[config.mk]
export PLATFORM = ihp-sg13g2
export DESIGN_NAME = operand_fetch
export DESIGN_NICKNAME = d
export VERILOG_FILES = /design/src/rtl/proc_isa_pkg.sv /design/src/rtl/reg_scoreboard.sv /design/src/rtl/operand_fetch.sv
export SDC_FILE = /design/constraint.sdc
export NUM_CORES = 1
export LEC_CHECK = 0
export ABC_AREA = 1
export BUFFER_PORTS_ARGS = -buffer_cell sg13g2_buf_2
export CORE_ASPECT_RATIO = 0.6
export CORE_MARGIN = 24
export CORE_UTILIZATION = 35
export CTS_CLUSTER_SIZE = 8
export DETAILED_ROUTE_END_ITERATION = 10
export HOLD_SLACK_MARGIN = 0.03
export PLACE_DENSITY = 0.67
export SYNTH_ARGS = -nofsm -noshare
export SYNTH_HDL_FRONTEND = slang
export SYNTH_SLANG_ARGS = --single-unit
export TNS_END_PERCENT = 10
[constraint.sdc]
create_clock -name clk -period 1.7 [get_ports clk]
set_clock_uncertainty 0.15 [all_clocks]
set_input_delay 0 -clock clk [delete_from_list [all_inputs] [get_ports clk]]
set_output_delay 0 -clock clk [all_outputs]
set_load 0.02 [all_outputs]
[src/rtl/proc_isa_pkg.sv]
// Shared ISA definitions for the decode/operand-fetch stage: data/address/
// instruction widths, opcode values, instruction field positions, FSM state
// encoding and small decode helpers.
package proc_isa_pkg;

    localparam int DW_DEF = 8;
    localparam int AW_DEF = 3;
    localparam int IW_DEF = 16;

    // Opcodes
    localparam logic [3:0] OP_NOP  = 4'h0;
    localparam logic [3:0] OP_ADD  = 4'h1;
    localparam logic [3:0] OP_SUB  = 4'h2;
    localparam logic [3:0] OP_AND  = 4'h3;
    localparam logic [3:0] OP_OR   = 4'h4;
    localparam logic [3:0] OP_XOR  = 4'h5;
    localparam logic [3:0] OP_ADDI = 4'h6;
    localparam logic [3:0] OP_LDI  = 4'h7;
    localparam logic [3:0] OP_HALT = 4'hF;

    // Instruction field bit positions (imm6 overlaps rs2)
    localparam int OP_MSB  = 15;
    localparam int OP_LSB  = 12;
    localparam int RD_MSB  = 11;
    localparam int RD_LSB  = 9;
    localparam int RS1_MSB = 8;
    localparam int RS1_LSB = 6;
    localparam int RS2_MSB = 5;
    localparam int RS2_LSB = 3;
    localparam int IMM_MSB = 5;
    localparam int IMM_LSB = 0;

    // FSM state encoding
    localparam logic [2:0] ST_IDLE  = 3'd0;
    localparam logic [2:0] ST_CHECK = 3'd1;
    localparam logic [2:0] ST_READ  = 3'd2;
    localparam logic [2:0] ST_CAPT  = 3'd3;
    localparam logic [2:0] ST_ISSUE = 3'd4;

    // Sign-extend the 6-bit immediate to the data width
    function automatic logic [DW_DEF-1:0] sext_imm6(input logic [5:0] imm);
        return {{(DW_DEF-6){imm[5]}}, imm};
    endfunction

    function automatic logic op_is_rtype(input logic [3:0] op);
        return (op >= OP_ADD) && (op <= OP_XOR);
    endfunction

    function automatic logic op_reads_rs1(input logic [3:0] op);
        return op_is_rtype(op) || (op == OP_ADDI);
    endfunction

    function automatic logic op_reads_rs2(input logic [3:0] op);
        return op_is_rtype(op);
    endfunction

    // Opcodes that travel down to the execute stage (all of them write rd)
    function automatic logic op_issues(input logic [3:0] op);
        return op_is_rtype(op) || (op == OP_ADDI) || (op == OP_LDI);
    endfunction

endpackage

[src/rtl/reg_scoreboard.sv]
// Register busy scoreboard: one pending bit per register. Issue sets a bit,
// writeback clears one; a set on the same edge as a clear of the same
// register wins. Hazard output looks at the registered vector only.
module reg_scoreboard
    import proc_isa_pkg::*;
#(
    parameter int AW = AW_DEF
) (
    input  logic                 clk,
    input  logic                 rst_n,
    input  logic                 set_en,
    input  logic [AW-1:0]        set_addr,
    input  logic                 clr_en,
    input  logic [AW-1:0]        clr_addr,
    input  logic [AW-1:0]        rs1_addr,
    input  logic                 rs1_need,
    input  logic [AW-1:0]        rs2_addr,
    input  logic                 rs2_need,
    output logic                 hazard,
    output logic [(1<<AW)-1:0]   busy_vec
);

    localparam int NR = 1 << AW;

    logic [NR-1:0] busy_q;
    logic [NR-1:0] busy_d;
    logic [NR-1:0] set_mask;
    logic [NR-1:0] clr_mask;

    // Next busy vector: clear first, then OR in the set so the set wins
    always_comb begin
        set_mask = '0;
        clr_mask = '0;
        if (set_en) set_mask[set_addr] = 1'b1;
        if (clr_en) clr_mask[clr_addr] = 1'b1;
        busy_d = (busy_q & ~clr_mask) | set_mask;
    end

    // Busy vector register
    always_ff @(posedge clk or negedge rst_n) begin
        if (!rst_n) busy_q <= '0;
        else        busy_q <= busy_d;
    end

    // RAW hazard on any needed source whose bit is pending
    always_comb begin
        hazard = (rs1_need && busy_q[rs1_addr]) || (rs2_need && busy_q[rs2_addr]);
    end

    assign busy_vec = busy_q;

endmodule

[src/rtl/operand_fetch.sv]
// Decode / operand-fetch stage in front of the 8x8 register file.
// Flow: IDLE (accept) -> CHECK (wait out RAW hazards) -> READ (rf enables)
// -> CAPT (rf data valid) -> ISSUE (hold bundle until out_ready).
// LDI jumps CHECK -> ISSUE. NOP/HALT/illegal are consumed in IDLE.
// Optional: define OPFETCH_ILLEGAL_TRAP_EN to add a sticky err output that
// blocks further accepts when an illegal opcode arrives.
//
// Handshakes: a transfer happens on a rising edge where valid && ready are
// both high; the producer keeps valid and its payload stable until then.
module operand_fetch
    import proc_isa_pkg::*;
#(
    parameter int DW = DW_DEF,
    parameter int AW = AW_DEF,
    parameter int IW = IW_DEF
) (
    input  logic                 clk,
    input  logic                 rst_n,
    input  logic                 in_valid,
    output logic                 in_ready,
    input  logic [IW-1:0]        in_instr,
    output logic [AW-1:0]        rf_rd_addr1,
    output logic [AW-1:0]        rf_rd_addr2,
    output logic                 rf_rd_en1,
    output logic                 rf_rd_en2,
    input  logic [DW-1:0]        rf_rd_data1,
    input  logic [DW-1:0]        rf_rd_data2,
    input  logic                 wb_valid,
    input  logic [AW-1:0]        wb_addr,
    output logic                 out_valid,
    input  logic                 out_ready,
    output logic [3:0]           out_op,
    output logic [AW-1:0]        out_dst,
    output logic [DW-1:0]        out_a,
    output logic [DW-1:0]        out_b,
    output logic                 out_wr,
    output logic [(1<<AW)-1:0]   busy_vec,
`ifdef OPFETCH_ILLEGAL_TRAP_EN
    output logic                 err,
`endif
    output logic                 halted
);

    logic [2:0]    state_q, state_d;
    logic [IW-1:0] instr_q, instr_d;
    logic          halted_q, halted_d;
    logic          rd_en1_q, rd_en1_d;
    logic          rd_en2_q, rd_en2_d;
    logic [AW-1:0] rd_addr1_q, rd_addr1_d;
    logic [AW-1:0] rd_addr2_q, rd_addr2_d;
    logic          out_valid_q, out_valid_d;
    logic [3:0]    out_op_q, out_op_d;
    logic [AW-1:0] out_dst_q, out_dst_d;
    logic [DW-1:0] out_a_q, out_a_d;
    logic [DW-1:0] out_b_q, out_b_d;
    logic          out_wr_q, out_wr_d;
`ifdef OPFETCH_ILLEGAL_TRAP_EN
    logic          err_q, err_d;
`endif

    logic          accept;
    logic          hazard;
    logic          stopped;
    logic [3:0]    in_op;
    logic [3:0]    op;
    logic [AW-1:0] rd, rs1, rs2;
    logic [5:0]    imm;
    logic          need1, need2;

    // Decode of the latched instruction
    assign in_op = in_instr[OP_MSB:OP_LSB];
    assign op    = instr_q[OP_MSB:OP_LSB];
    assign rd    = instr_q[RD_MSB:RD_LSB];
    assign rs1   = instr_q[RS1_MSB:RS1_LSB];
    assign rs2   = instr_q[RS2_MSB:RS2_LSB];
    assign imm   = instr_q[IMM_MSB:IMM_LSB];
    assign need1 = op_reads_rs1(op);
    assign need2 = op_reads_rs2(op);

`ifdef OPFETCH_ILLEGAL_TRAP_EN
    assign stopped = halted_q || err_q;
`else
    assign stopped = halted_q;
`endif

    assign in_ready = (state_q == ST_IDLE) && !stopped;
    assign accept   = in_valid && in_ready;

    // Scoreboard: set on a completed issue of a writing op, clear on writeback
    reg_scoreboard #(.AW(AW)) u_scoreboard (
        .clk      (clk),
        .rst_n    (rst_n),
        .set_en   (out_valid_q && out_ready && out_wr_q),
        .set_addr (out_dst_q),
        .clr_en   (wb_valid),
        .clr_addr (wb_addr),
        .rs1_addr (rs1),
        .rs1_need (need1),
        .rs2_addr (rs2),
        .rs2_need (need2),
        .hazard   (hazard),
        .busy_vec (busy_vec)
    );

    // Next-state and datapath control for the fetch FSM
    always_comb begin
        state_d     = state_q;
        instr_d     = instr_q;
        halted_d    = halted_q;
        rd_en1_d    = rd_en1_q;
        rd_en2_d    = rd_en2_q;
        rd_addr1_d  = rd_addr1_q;
        rd_addr2_d  = rd_addr2_q;
        out_valid_d = out_valid_q;
        out_op_d    = out_op_q;
        out_dst_d   = out_dst_q;
        out_a_d     = out_a_q;
        out_b_d     = out_b_q;
        out_wr_d    = out_wr_q;
`ifdef OPFETCH_ILLEGAL_TRAP_EN
        err_d       = err_q;
`endif
        case (state_q)
            ST_IDLE: begin
                if (accept) begin
                    instr_d = in_instr;
                    if (in_op == OP_HALT) begin
                        halted_d = 1'b1;
                    end else if (op_issues(in_op)) begin
                        state_d = ST_CHECK;
                    end else if (in_op != OP_NOP) begin
`ifdef OPFETCH_ILLEGAL_TRAP_EN
                        err_d = 1'b1;
`endif
                    end
                end
            end
            ST_CHECK: begin
                if (!hazard) begin
                    if (op == OP_LDI) begin
                        state_d     = ST_ISSUE;
                        out_valid_d = 1'b1;
                        out_op_d    = op;
                        out_dst_d   = rd;
                        out_wr_d    = 1'b1;
                        out_a_d     = '0;
                        out_b_d     = sext_imm6(imm);
                    end else begin
                        state_d    = ST_READ;
                        rd_en1_d   = need1;
                        rd_en2_d   = need2;
                        rd_addr1_d = need1 ? rs1 : '0;
                        rd_addr2_d = need2 ? rs2 : '0;
                    end
                end
            end
            ST_READ: begin
                state_d  = ST_CAPT;
                rd_en1_d = 1'b0;
                rd_en2_d = 1'b0;
            end
            ST_CAPT: begin
                state_d     = ST_ISSUE;
                out_valid_d = 1'b1;
                out_op_d    = op;
                out_dst_d   = rd;
                out_wr_d    = op_issues(op);
                out_a_d     = need1 ? rf_rd_data1 : '0;
                out_b_d     = need2 ? rf_rd_data2 : sext_imm6(imm);
            end
            ST_ISSUE: begin
                if (out_ready) begin
                    out_valid_d = 1'b0;
                    state_d     = ST_IDLE;
                end
            end
            default: state_d = ST_IDLE;
        endcase
    end

    // State and output registers
    always_ff @(posedge clk or negedge rst_n) begin
        if (!rst_n) begin
            state_q     <= ST_IDLE;
            instr_q     <= '0;
            halted_q    <= 1'b0;
            rd_en1_q    <= 1'b0;
            rd_en2_q    <= 1'b0;
            rd_addr1_q  <= '0;
            rd_addr2_q  <= '0;
            out_valid_q <= 1'b0;
            out_op_q    <= '0;
            out_dst_q   <= '0;
            out_a_q     <= '0;
            out_b_q     <= '0;
            out_wr_q    <= 1'b0;
        end else begin
            state_q     <= state_d;
            instr_q     <= instr_d;
            halted_q    <= halted_d;
            rd_en1_q    <= rd_en1_d;
            rd_en2_q    <= rd_en2_d;
            rd_addr1_q  <= rd_addr1_d;
            rd_addr2_q  <= rd_addr2_d;
            out_valid_q <= out_valid_d;
            out_op_q    <= out_op_d;
            out_dst_q   <= out_dst_d;
            out_a_q     <= out_a_d;
            out_b_q     <= out_b_d;
            out_wr_q    <= out_wr_d;
        end
    end

`ifdef OPFETCH_ILLEGAL_TRAP_EN
    // Sticky illegal-opcode flag
    always_ff @(posedge clk or negedge rst_n) begin
        if (!rst_n) err_q <= 1'b0;
        else        err_q <= err_d;
    end
    assign err = err_q;
`endif

    assign halted      = halted_q;
    assign rf_rd_en1   = rd_en1_q;
    assign rf_rd_en2   = rd_en2_q;
    assign rf_rd_addr1 = rd_addr1_q;
    assign rf_rd_addr2 = rd_addr2_q;
    assign out_valid   = out_valid_q;
    assign out_op      = out_op_q;
    assign out_dst     = out_dst_q;
    assign out_a       = out_a_q;
    assign out_b       = out_b_q;
    assign out_wr      = out_wr_q;

endmodule
==> reports/results.ini, run 1 <==
[run_status]
status = finished with violations
violations = max-fanout violations

[placed_design]
port_buffers = 82
dp_hpwl_um = 9850
place_congestion = 0.569

[yosys]
ys_warn_count = 1
synth_cells = 322
ys_seq_area_share_pct = 58.1
synth.distinct_cells = 23
synth_area_sq_mm = 0.00514
synthesis.nets = 362
synth-seq-cells = 61
avgSynthCellArea_sq_um = 16.0

[pwr]
pwr-share-clk_pct = 48.1
pwr-share-comb_pct = 4.4
p_leak_nw = 484
p_seq_share_pct = 47.5
irDropWorstVdd_mv = 27.0
internal-power_mw = 3.40
swShare_pct = 15.2
power.density_mw_per_mm2 = 537
power.switching_mw = 0.608

[worst_hold_path]
min_path_cells = 4
whs_endpoint = out_a[1]$_DFFE_PN0P_
min_from = rf_rd_data1[1]
hp-class = in2reg

[clocking]
cts_tree = built
clockBufferDepth = 2
h-tree-depth = 4
clkTransAtPathRegs_ps = 30
cts.sinks = 61
cts-root-buf = buf_8
cts_inserted_buffers = 17
clkLatencyLatePin_ps = 290

[cells_and_area]
drive_gt1_share_pct = 22.3
synthToLayoutAreaGrowth_pct = 45.4
fin_nets = 524
final_common_cell = buf_2
layout_common_cells = 85 x buf_2, 64 x nand2_1, 61 x dfrbpq_1
n_antenna_cell = 0

[sta]
max_freq_mhz = 632
slew_viol_final = 0
finalHoldViolCount = 0
whs_ps = 104
rsz0062_at_grt = false
relSlewSlack_pct = 90.7
fin_crit_sh_pct = 93.1
fin_crit_ps = 1580
worst_pin_slew_ps = 232
drv_fanout = 1
finalSetupViolations = 0
tns_ps = 0

[worst_setup_path]
worstPathMaxFanout = 7
startpoint_type = register
r2r_start = state_q[0]$_DFFE_PN0P_
crit_slowest_cell = dlygate4sd3_1
slowest_delay_ps = 400
crit_chain = inv_1 -> nand2_1 -> nor4_1 -> buf_2 -> buf_2 -> nand2_1 -> dlygate4sd3_1 -> o21ai_1
timing.rr.end = instr_q[15]$_DFFE_PN0P_
r2r_setup_slack_ps = 120
cp.required_ps = 1710
crit_type = reg2reg
crit_path_end_kind = register
arrival_ps = 1590
reg2regPathDepth = 8

[grt]
grt_max_degree = 17
grt_pass1_wl_um = 20300
grt_use_total_pct = 6.40
antenna_found_initial = 0
grt_pass1_vias = 2993
overflow = 0

[route]
vias = 2718
wl_um = 13100
route.detailed.drc = 0
drt_first_pass_iters = 4
drtIter0Drc = 153
avgRoutedWirePerCell_um = 27.1
ant_nets = 0
vias_per_cell = 5.60

[floorplanning]
core-area_sq_mm = 0.0142
rows = 24
ioPinCount = 83
die_w_um = 205
die_h_um = 142
start_util_pct = 36.2
taps = 0
die_area_sq_mm = 0.0290

[flow_run]
maxCapViolations = 0

## synth_stat cells
| library cell | number | area, sq um |
|---|---|---|
| buf_4 | 1 | 14.5 |
| nand3_1 | 22 | 200 |
| nand2b_1 | 5 | 45.4 |
| buf_8 | 1 | 23.6 |
| buf_1 | 4 | 29.0 |
| inv_2 | 3 | 21.8 |
| nor2_1 | 22 | 160 |
| buf_2 | 4 | 36.3 |
| nor2b_1 | 3 | 27.2 |
| nor4_1 | 1 | 10.9 |
| nor2_2 | 2 | 21.8 |
| a21oi_1 | 11 | 99.8 |
| a21o_1 | 1 | 12.7 |
| nor3_1 | 7 | 63.5 |
| nand2_1 | 64 | 464 |
| nand2_2 | 1 | 10.9 |
| a22oi_1 | 9 | 97.6 |
| dfrbpq_1 | 61 | 2990 |
| and3_1 | 1 | 12.7 |
| o21ai_1 | 40 | 363 |
| inv_1 | 45 | 245 |
| nand4_1 | 8 | 87.1 |
| mux2_1 | 6 | 109 |
## power groups by stage
stage,Combinational [mW],Clock (mW),Sequential [mW]
global route,0.194,2.02,1.91
CTS,0.174,1.95,1.91
global placement,0.109,0,1.92
floorplan,0.0439,0,1.92
finish,0.177,1.93,1.91
detailed placement,0.113,0,1.92
## how the worst max path moves through the flow
stage,from,end,slack [ps]
after floorplan,instr_q[14]$_DFFE_PN0P_,rf_rd_addr2[2]$_DFFE_PN0P_,510
after global placement,instr_q[15]$_DFFE_PN0P_,out_b[3]$_DFFE_PN0P_,300
after detailed placement,instr_q[3]$_DFFE_PN0P_,rf_rd_addr2[0]$_DFFE_PN0P_,210
after CTS,state_q[0]$_DFFE_PN0P_,instr_q[13]$_DFFE_PN0P_,40
after global routing,state_q[0]$_DFFE_PN0P_,instr_q[15]$_DFFE_PN0P_,30
final,state_q[0]$_DFFE_PN0P_,instr_q[15]$_DFFE_PN0P_,120
## metal layers
metal / wire length (um) / share of wire, % / vias up / track usage, %
Metal1: - / - / 1425 / -
Metal2: 5880 / 45 / 1241 / 13.3
Metal3: 7000 / 53 / 52 / 12.2
Metal4: 256 / 1.9 / 0 / 0.172
Metal5: 0 / 0 / - / 0
## through the flow
stage	util [%]	setup slack, ps	std cells	total power, mW	cell area, sq um
global placement	42.0	305	419	2.03	5970
global route	52.7	29.3	485	4.12	7480
detailed placement	42.0	206	419	2.04	5970
floorplan	-	509	322	1.96	5140
finish	52.7	117	485	4.01	7480
CTS	52.6	35.9	484	4.04	7470
## cells by family (layout without fill, tap and decap cells)
family | Yosys count | after routing | synth area share, %
and+or+nand+nor | 136 | 136 | 21.4
AOI/OAI and AO/OA | 61 | 61 | 11.1
DFF | 61 | 61 | 58.1
buffers and inverters | 58 | 221 | 7.20
muxes | 6 | 6 | 2.12
## flip-flops by register name, indices dropped and copies added, names as in the netlist
signal                 count
out_valid                  1
out_wr                     1
halted                     1
out_dst                    3
out_op                     4
out_b                      8
rf_rd_addr2                3
instr_q                   16
u_scoreboard.busy_vec      8
rf_rd_addr1                3
rf_rd_en1                  1
rf_rd_en2                  1
out_a                      8
state_q                    3
## repair_timing
item                                   4_1_cts  5_1_grt
gates resized for setup                      0        1
endpoints found under the hold margin       66        0
setup endpoints to repair                    0        1
hold buffers                                45        0
setup buffers                                0        1
## cell type report
| type | count | area, sq um |
|---|---|---|
| clock buffer | 17 | 749 |
| sequential | 61 | 2990 |
| clock inverter | 3 | 16.3 |
| timing repair buffer | 153 | 1670 |
| inverter | 48 | 267 |
| multi-input combinational | 203 | 1790 |
| fill | 773 | 6720 |
## critical path, delay by kind of cell (launching register included)
family	cells	cell delay, ps
and+or+nand+nor	3	380
buffers and inverters	4	720
DFF	1	170
AOI/OAI and AO/OA	1	40
No activity file was read; power rests on OpenSTA's default activity.
==> inputs of run 2 (changes only) <==
--- a/config.mk
+++ b/config.mk
@@ -13,7 +13,6 @@
 export CTS_CLUSTER_SIZE = 8
 export DETAILED_ROUTE_END_ITERATION = 10
 export HOLD_SLACK_MARGIN = 0.03
-export PLACE_DENSITY = 0.67
 export SYNTH_ARGS = -nofsm -noshare
 export SYNTH_HDL_FRONTEND = slang
 export SYNTH_SLANG_ARGS = --single-unit
==> run 2 against run 1 <==
The run still ends with max-fanout violations unresolved; sequential power is essentially flat; utilization grew 0.81 points; final area grew 1.5%; critical endpoint is now rf_rd_addr1[1]$_DFFE_PN0P_; worst hold slack lost 3.0 ps; largest power group unchanged.
==> reports/results.ini, run 2 (synthesized netlist as in run 1, its figures left out) <==
[sta]
finalHoldViolCount = 0  ; unchanged
max_freq_mhz = 663  ; was 632 MHz
drv_fanout = 1  ; unchanged
slew_viol_final = 0  ; unchanged
rsz0062_at_grt = false  ; unchanged
worst_pin_slew_ps = 237  ; was 232 ps
finalWorstSetupSlack_ps = 192  ; was 117 ps
finalSetupViolations = 0  ; unchanged
relSlewSlack_pct = 90.5  ; was 90.7%
fin_crit_sh_pct = 88.7  ; was 93.1%
fin_crit_ps = 1510  ; was 1580 ps
tns_ps = 0  ; unchanged

[clocking]
clkLatencyLatePin_ps = 290  ; about the same
clockBufferDepth = 2  ; unchanged
cts_inserted_buffers = 17  ; unchanged
cts-root-buf = buf_8  ; unchanged
clkTransAtPathRegs_ps = 30  ; about the same
cts_tree = built  ; unchanged
h-tree-depth = 4  ; unchanged
cts.sinks = 61  ; unchanged

[placed_design]
port_buffers = 82  ; unchanged
dp.cells = 425  ; was 419
dp_slack_ps = 222  ; was 206 ps
dp_hpwl_um = 9790  ; was 9850 um
place_area_sq_mm = 0.00603  ; was 0.00597 sq mm
place_congestion = 0.562  ; was 0.569

[pwr]
power.density_mw_per_mm2 = 529  ; was 537 mW/mm^2
p_leak_nw = 477  ; was 484 nW
irDropWorstVdd_mv = 8.12  ; was 27.0 mV

[worst_setup_path]
r2r_setup_slack_ps = 190  ; was 120 ps
crit_path_end_kind = register  ; unchanged
timing.rr.end = rf_rd_addr1[1]$_DFFE_PN0P_  ; was instr_q[15]$_DFFE_PN0P_
cp.required_ps = 1720  ; was 1710 ps
worstPathMaxFanout = 8  ; was 7
crit_type = reg2reg  ; unchanged
crit_end = rf_rd_addr1[1]$_DFFE_PN0P_  ; was instr_q[15]$_DFFE_PN0P_
reg2regPathDepth = 9  ; was 8
startpoint_type = register  ; unchanged
r2r_start = instr_q[3]$_DFFE_PN0P_  ; was state_q[0]$_DFFE_PN0P_
arrival_ps = 1520  ; was 1590 ps
crit_start = instr_q[3]$_DFFE_PN0P_  ; was state_q[0]$_DFFE_PN0P_

[cells_and_area]
drive_gt1_share_pct = 21.9  ; was 22.3%
final_common_cell = buf_2  ; unchanged
final-seq-area_sq_mm = 0.00299  ; unchanged
final_area_sq_mm = 0.00759  ; was 0.00748 sq mm
fin_nets = 532  ; was 524
largest_reg_flops = 16  ; unchanged
final_util_pct = 53.5  ; was 52.7%
num-fill-cells = 777  ; was 773
synthToLayoutAreaGrowth_pct = 47.6  ; was 45.4%
top_register = instr_q  ; unchanged
layout_common_cells = 82 x buf_2, 64 x nand2_1, 61 x dfrbpq_1  ; was 85 x buf_2, 64 x nand2_1, 61 x dfrbpq_1
fin_cells = 493  ; was 485
multi_input_area_sq_mm = 0.00180  ; was 0.00179 sq mm
n_antenna_cell = 0  ; unchanged

[worst_hold_path]
hp-class = in2reg  ; unchanged

[floorplanning]
core-area_sq_mm = 0.0142  ; unchanged
die_w_um = 205  ; unchanged
taps = 0  ; unchanged
die_area_sq_mm = 0.0290  ; unchanged
start_util_pct = 36.2  ; unchanged
rows = 24  ; unchanged
die_h_um = 142  ; unchanged
ioPinCount = 83  ; unchanged

[route]
drtIter0Drc = 145  ; was 153
dr_wl_metal4_um = 303  ; was 256 um
wl_um = 13000  ; was 13,100 um
metal2_length_um = 5690  ; was 5880 um
avgRoutedWirePerCell_um = 26.4  ; was 27.1 um
vias = 2757  ; was 2,718
drt_first_pass_iters = 4  ; unchanged
route.detailed.drc = 0  ; unchanged
vias_per_cell = 5.59  ; was 5.60
ant_nets = 0  ; unchanged
dr_wl_metal3_um = 7040  ; was 7000 um

[grt]
grt_pass1_vias = 3015  ; was 2,993
grt_max_degree = 17  ; unchanged
antenna_found_initial = 0  ; unchanged
overflow = 0  ; unchanged
grt_use_total_pct = 6.33  ; was 6.40%
grt_pass1_wl_um = 20000  ; was 20,300 um

[run_status]
status = finished with violations  ; unchanged
violations = max-fanout violations  ; unchanged

[flow_run]
maxCapViolations = 0  ; unchanged

run 2: worst max-delay path, cell delays in order (launching register included):
cell and delay (ps):
dfrbpq_1 240, inv_1 120, nor2_1 100, nor3_1 60
nor2_1 70, nor2_1 40, nor2_1 90, nand3_1 220
buf_1 190, o21ai_1 110
run 2: metal layers:
| layer | vias up | global-route usage (%) | part of all wire (%) |
|---|---|---|---|
| Metal5 | - | 0 | 0 |
| Metal4 | 0 | 0.203 | 2.3 |
| Metal3 | 54 | 12.2 | 54 |
| Metal2 | 1252 | 13.0 | 44 |
| Metal1 | 1451 | - | - |
run 2: area by class of cell:
cell class,instances,area share (%)
multi-input combinational,203,23.7
clock buffer,17,9.87
inverter,48,3.51
clock inverter,3,0.215
timing repair buffer,161,23.4
sequential,61,39.4
run 2: per-stage QoR:
step           hold slack [ps]  power (mW)
5_1_grt                   87.2        4.12
3_3_place_gp              19.2        2.03
3_5_place_dp              23.3        2.04
6_report                   101        4.02
4_1_cts                   78.0        4.04
2_1_floorplan            -53.0        1.96
run 2: worst min-delay path by stage:
| stage | cells after the start | end | from |
|---|---|---|---|
| final | 4 | out_a[1]$_DFFE_PN0P_ | rf_rd_data1[1] |
| after global routing | 4 | out_b[1]$_DFFE_PN0P_ | rf_rd_data2[1] |
| after CTS | 4 | out_a[3]$_DFFE_PN0P_ | rf_rd_data1[3] |
| after detailed placement | 3 | instr_q[8]$_DFFE_PN0P_ | in_instr[8] |
| after global placement | 3 | instr_q[8]$_DFFE_PN0P_ | in_instr[8] |
| after floorplan | 0 | halted$_DFFE_PN0P_ | rst_n |
run 2: what timing repair did:
action,4_1_cts,5_1_grt
hold buffers,48,0
endpoints found under the hold margin,57,0
endpoints found under the setup margin,0,4
setup buffers,0,0
resized for setup,0,1
run 2: where the power goes:
group	switching, mW	internal, mW	total (mW)
combinational	0.0777	0.101	0.178
sequential	0.0120	1.89	1.91
clock	0.521	1.41	1.93
